==> src/rtl/sid_write_arbiter.sv <==
// Round-robin arbiter and write FIFO feeding the single SID register-write bus.
// Define SID_WRITE_SHADOW_EN to add a read-back shadow of issued register writes.
module sid_write_arbiter #(
  parameter int         DEPTH          = 8,
  parameter int         MIN_GAP        = 0,
  parameter int         ISSUE_ON_CLKEN = 1,
  parameter logic [4:0] MAX_ADDR       = 5'h18
) (
  input  logic       clk,
  input  logic       iRst,
  input  logic       clkEn,
  input  logic       iValidA,
  input  logic [4:0] iAddrA,
  input  logic [7:0] iDataA,
  output logic       oReadyA,
  input  logic       iValidB,
  input  logic [4:0] iAddrB,
  input  logic [7:0] iDataB,
  output logic       oReadyB,
  output logic       oWE,
  output logic [4:0] oAddr,
  output logic [7:0] oData,
  output logic       oBusy,
  output logic [7:0] oDropCnt
`ifdef SID_WRITE_SHADOW_EN
  ,
  input  logic [4:0] iRdAddr,
  output logic [7:0] oRdData
`endif
);

  localparam int AW = $clog2(DEPTH);
  localparam logic [AW:0] FULL_CNT = (AW + 1)'(DEPTH);

  logic [12:0]   mem_q [DEPTH];
  logic [AW-1:0] wr_ptr_q, wr_ptr_d, rd_ptr_q, rd_ptr_d;
  logic [AW:0]   count_q, count_d;
  logic [7:0]    gap_q, gap_d;
  logic          prio_q, prio_d;  // 0: A holds priority, 1: B holds priority
  logic [7:0]    drop_q, drop_d;
  logic          we_q;
  logic [4:0]    addr_q;
  logic [7:0]    data_q;

  logic          pop, can_grant, grant_a, grant_b, push, drop;
  logic [4:0]    sel_addr;
  logic [7:0]    sel_data;

  always_comb begin
    pop       = (count_q != '0) && (gap_q == 8'd0) && (clkEn || (ISSUE_ON_CLKEN == 0));
    can_grant = (count_q != FULL_CNT) || pop;
    grant_a   = can_grant && iValidA && (!iValidB || !prio_q);
    grant_b   = can_grant && iValidB && (!iValidA || prio_q);
    sel_addr  = grant_b ? iAddrB : iAddrA;
    sel_data  = grant_b ? iDataB : iDataA;
    // Out-of-range writes still complete the handshake so the requester never stalls on them.
    push      = (grant_a || grant_b) && (sel_addr <= MAX_ADDR);
    drop      = (grant_a || grant_b) && (sel_addr > MAX_ADDR);

    wr_ptr_d  = push ? wr_ptr_q + AW'(1) : wr_ptr_q;
    rd_ptr_d  = pop ? rd_ptr_q + AW'(1) : rd_ptr_q;
    count_d   = count_q;
    case ({push, pop})
      2'b10:   count_d = count_q + 1'b1;
      2'b01:   count_d = count_q - 1'b1;
      default: count_d = count_q;
    endcase

    gap_d = gap_q;
    if (pop)
      gap_d = 8'(MIN_GAP);
    else if (gap_q != 8'd0)
      gap_d = gap_q - 8'd1;

    prio_d = (iValidA && iValidB && can_grant) ? ~prio_q : prio_q;
    drop_d = (drop && (drop_q != 8'hFF)) ? drop_q + 8'd1 : drop_q;
  end

  always_ff @(posedge clk) begin
    if (push)
      mem_q[wr_ptr_q] <= {sel_addr, sel_data};
  end

  always_ff @(posedge clk or posedge iRst) begin
    if (iRst) begin
      wr_ptr_q <= '0;
      rd_ptr_q <= '0;
      count_q  <= '0;
      gap_q    <= 8'd0;
      prio_q   <= 1'b0;
      drop_q   <= 8'd0;
      we_q     <= 1'b0;
      addr_q   <= 5'd0;
      data_q   <= 8'd0;
    end else begin
      wr_ptr_q <= wr_ptr_d;
      rd_ptr_q <= rd_ptr_d;
      count_q  <= count_d;
      gap_q    <= gap_d;
      prio_q   <= prio_d;
      drop_q   <= drop_d;
      we_q     <= pop;
      if (pop)
        {addr_q, data_q} <= mem_q[rd_ptr_q];
    end
  end

  assign oReadyA  = grant_a;
  assign oReadyB  = grant_b;
  assign oWE      = we_q;
  assign oAddr    = addr_q;
  assign oData    = data_q;
  assign oBusy    = (count_q != '0) || we_q;
  assign oDropCnt = drop_q;

`ifdef SID_WRITE_SHADOW_EN
  localparam int SH_N = int'(MAX_ADDR) + 1;

  logic [7:0] shadow_q [SH_N];
  logic [7:0] rd_data_q;

  for (genvar gi = 0; gi < SH_N; gi++) begin : g_shadow
    always_ff @(posedge clk or posedge iRst) begin
      if (iRst)
        shadow_q[gi] <= 8'h00;
      else if (we_q && (addr_q == 5'(gi)))
        shadow_q[gi] <= data_q;
    end
  end

  // Sampled on the same edge as a shadow update, so a colliding read sees the old byte.
  always_ff @(posedge clk or posedge iRst) begin
    if (iRst)
      rd_data_q <= 8'h00;
    else
      rd_data_q <= (iRdAddr <= MAX_ADDR) ? shadow_q[iRdAddr] : 8'h00;
  end

  assign oRdData = rd_data_q;
`endif

endmodule

==> config.mk <==
export PLATFORM = ihp-sg13g2
export DESIGN_NAME = sid_write_arbiter
export DESIGN_NICKNAME = d
export VERILOG_FILES = /design/src/rtl/sid_write_arbiter.sv
export SDC_FILE = /design/constraint.sdc
export NUM_CORES = 1
export LEC_CHECK = 0
export BUFFER_PORTS_ARGS = -buffer_cell sg13g2_buf_2
export CAP_MARGIN = 10
export CORE_MARGIN = 20
export CORE_UTILIZATION = 65
export CTS_BUF_LIST = sg13g2_buf_8
export DETAILED_ROUTE_END_ITERATION = 10
export PLACE_DENSITY = 0.86
export RECOVER_POWER = 100
export SYNTH_ARGS = -nofsm -noshare
export SYNTH_HDL_FRONTEND = slang
export SYNTH_SLANG_ARGS = --single-unit
==> constraint.sdc <==
create_clock -name clk -period 3.7 [get_ports clk]
set_input_delay 0.185 -clock clk [delete_from_list [all_inputs] [get_ports clk]]
set_output_delay 0.185 -clock clk [all_outputs]
set_load 0.005 [all_outputs]
==> metrics.csv <==
stage;metric;value;unit
setup_path;Top delay family on crit path;simple AND/OR/NAND/NOR gates;
synth;synthesized instance count;517;
timing;normalized max-slew margin;70.9;%
global_routing;global-route wire length before repair;32000;microns
clock_tree;CTS tree;done;
pwr;Sw Share;21.8;%
timing;Clock Skew;0.00935;ns
floorplan;Die Ht;180;microns
global_routing;vias in the first global route;4674;
synth;Commonest cells post-synth;dfrbpq_1 (145), mux2_1 (121), mux4_1 (26);
job;maxcap violations;0;
timing;Slew Limit Fails;0;
timing;crit path time final;2.42;ns
setup_path;Critical Path Slowest Stage Cell;nand4_1;
clock_tree;Max Root-Sink Buffers;3;
pwr;Flop pwr share;52.9;%
timing;Final Hold Viols;0;
pwr;Clk pwr share;22.8;%
timing;final setup fails;0;
setup_path;critical path class;reg -> reg;
finish;n_diodes;0;
finish;layout net count;733;
place;Placer Congestion;0.504;
finish;share of cells above drive strength 1;11.3;%
setup_path;Reg2Reg Depth;7;
setup_path;WP buf/inv;2;
synth;post-synth design cell area;12700;sq um
run_status;violated checks;max-fanout violations;
timing;RSZ-0062 raised after global routing;no;
pwr;leak pwr;390;nW
pwr;Power Dens Cells;445;nW/um^2
clock_tree;cts repair resizes;0;
floorplan;initial core utilization;67.0;%
timing;Min Hold Slack;0.118;ns
timing;Max Fclk;413;MHz
timing;Least-Margin Pin Slew;0.728;ns
synth;Distinct cells, synth;32;
floorplan;Tapcells;0;
pwr;P_int;5.08;mW
global_routing;largest net degree at the start of global routing;17;
synth;synthesized area per cell;24.5;sq um
timing;Tcrit/Tclk final;65.5;%
clock_tree;postcts setup bufs;0;
global_routing;gr ovfl total;0;
routing;vias per cell;6.08;
hold_path;worst hold stages;3;
routing;DRT antenna net count;0;
pwr;Worst IR Drop VDD;6.88;mV
clock_tree;number of H-tree levels;5;
setup_path;slowest stage delay, CP;0.64;ns
synth;top post-synthesis cells by area;dfrbpq_1 (56%), mux2_1 (17%), mux4_1 (7.8%);
setup_path;crit path launch type;flop;
synth;post-synthesis sequential area ratio;56.0;%
synth;count leader, synth;dfrbpq_1;
finish;P&R area growth vs syn;15.0;%
floorplan;core area;18900;sq um
run_status;status;finished with violations;
setup_path;Req. time, crit path;3.87;ns
routing;routed wire length;20700;microns
clock_tree;Post-CTS Hold Buffers;0;
setup_path;CP Capture Type;flop;
setup_path;Levels on crit path;7;
place;DP HPWL;15200;microns
routing;drt pass-1 iters;4;
clock_tree;CTS buffer count;49;
floorplan;Site Rows;36;
floorplan;IO Pins;56;
timing;max-fanout violation count;1;
setup_path;worst-path cell chain;nor4_1 -> nand4_1 -> a221oi_1 -> buf_1 -> nand4_1 -> buf_1 -> mux2_1;
clock_tree;CTS sink cnt;145;
setup_path;CP max FO;7;
global_routing;antenna violations before repair;0;
setup_path;worst endpoint data arrival time;2.60;ns
synth;Yosys top cell area share;56.0;%
clock_tree;clk root buf;buf_8;
synth;Synth warnings;1;
routing;wire per inst;28.9;microns
synth;Synth area leader;dfrbpq_1;
synth;Most used DFF post-synth;dfrbpq_1;
routing;vias;4346;
floorplan;die width;180;microns
routing;Post-route DRC;0;
pwr;switching pwr;1.41;mW
hold_path;Worst Hold Class;in -> reg;
clock_tree;worst-skew pair later-pin latency;0.30;ns
global_routing;GRT Overall Usage;8.81;%
pwr;Comb power frac;24.3;%
routing;number of DRC markers in iteration 0;163;
clock_tree;Worst-path clk slew;0.03;ns
synth;#FFs+latches synth;145;
timing;TNS Setup;0;ns
floorplan;Die ar.;32300;sq um
place;Port Buffer Count;55;
[power by group through the flow]
stage               registers (mW)  clock network [mW]  logic, mW
detailed placement            3.45                   0       1.59
global route                  3.49                1.56       1.70
global placement              3.42                   0       1.54
floorplan                     3.30                   0       1.40
CTS                           3.44                1.48       1.60
finish                        3.43                1.48       1.57
[per-stage QoR]
step	utilization, %	setup WS [ns]	instances	total power, mW	area, sq um
after floorplan	-	2.28	620	4.69	13400
after global placement	70.9	1.48	651	4.96	13400
after detailed placement	70.9	1.39	651	5.04	13400
after CTS	77.4	1.42	715	6.52	14700
after global routing	77.1	1.10	715	6.75	14600
final	77.1	1.28	715	6.49	14600
[layout by cell type, fill, tap and decap left out, types with 3 or more instances in the layout]
cell type  instances
a21oi_1           17
a221oi_1           5
and2_1             6
buf_1             57
buf_2             31
buf_8             49
dfrbpq_1         145
inv_1             27
mux2_1           121
mux4_1            26
nand2_1           21
nand3_1           11
nand4_1           10
nor2_1            11
nor2b_1           16
nor3_1             3
nor4_1             3
o21ai_1           18
or3_1              4
or4_1              3
tiehi            104
xnor2_1           14
xor2_1             5
[cell families after synthesis]
logic type / synth area share (%)
multiplexers: 25.1
flip-flops: 56.0
AND/OR/NAND/NOR: 6.91
buffers and inverters: 6.46
AO/OA/AOI/OAI: 3.32
XOR/XNOR: 2.17
other: 0.0572
[worst register-to-register path: cells and delay by family, from the launching register on]
family	cells	stage delay, ns
muxes	1	0.18
and+or+nand+nor	3	1.09
AOI/OAI and AO/OA	1	0.27
buffers and inverters	2	0.54
DFF	1	0.22
[cell type report]
type	instances	area, sq um
timing repair buffer	88	695
sequential	145	7100
clock buffer	49	1160
multi-input combinational	302	4740
tie	104	755
fill	701	4340
inverter	12	65.3
clock inverter	15	81.6
[flip-flops by register name, indices dropped and copies added, names as in the netlist]
signal	cells
oData	8
oAddr	5
rd_ptr_q	3
mem_q	104
oDropCnt	8
prio_q	1
count_q	4
wr_ptr_q	3
gap_q	8
oWE	1
[routing by layer]
layer / share of wire (%) / global-route usage, % / routed length [microns]
Metal5: 0 / 0 / 0
Metal2: 55 / 22.5 / 11400
Metal4: 1.8 / 0 / 374
Metal3: 43 / 13.7 / 8900
[path summary, 6_finish.rpt]
| check | slack, ns | endpoint | from |
|---|---|---|---|
| worst max-delay path | 1.28 | mem_q[7][11]$_DFFE_PP_ | gap_q[1]$_DFFE_PP0P_ |
| worst min-delay path | 0.12 | prio_q$_DFFE_PP0P_ | iValidB |
| worst max register to register | 1.28 | mem_q[7][11]$_DFFE_PP_ | gap_q[1]$_DFFE_PP0P_ |
| worst min register to register | 0.28 | oAddr[4]$_DFFE_PP0P_ | oAddr[4]$_DFFE_PP0P_ |
| max in group asynchronous | 2.68 | oData[3]$_DFFE_PP0P_ | iRst |
| min in group asynchronous | 0.21 | oData[7]$_DFFE_PP0P_ | iRst |
Power figures use the tool's default switching activity.
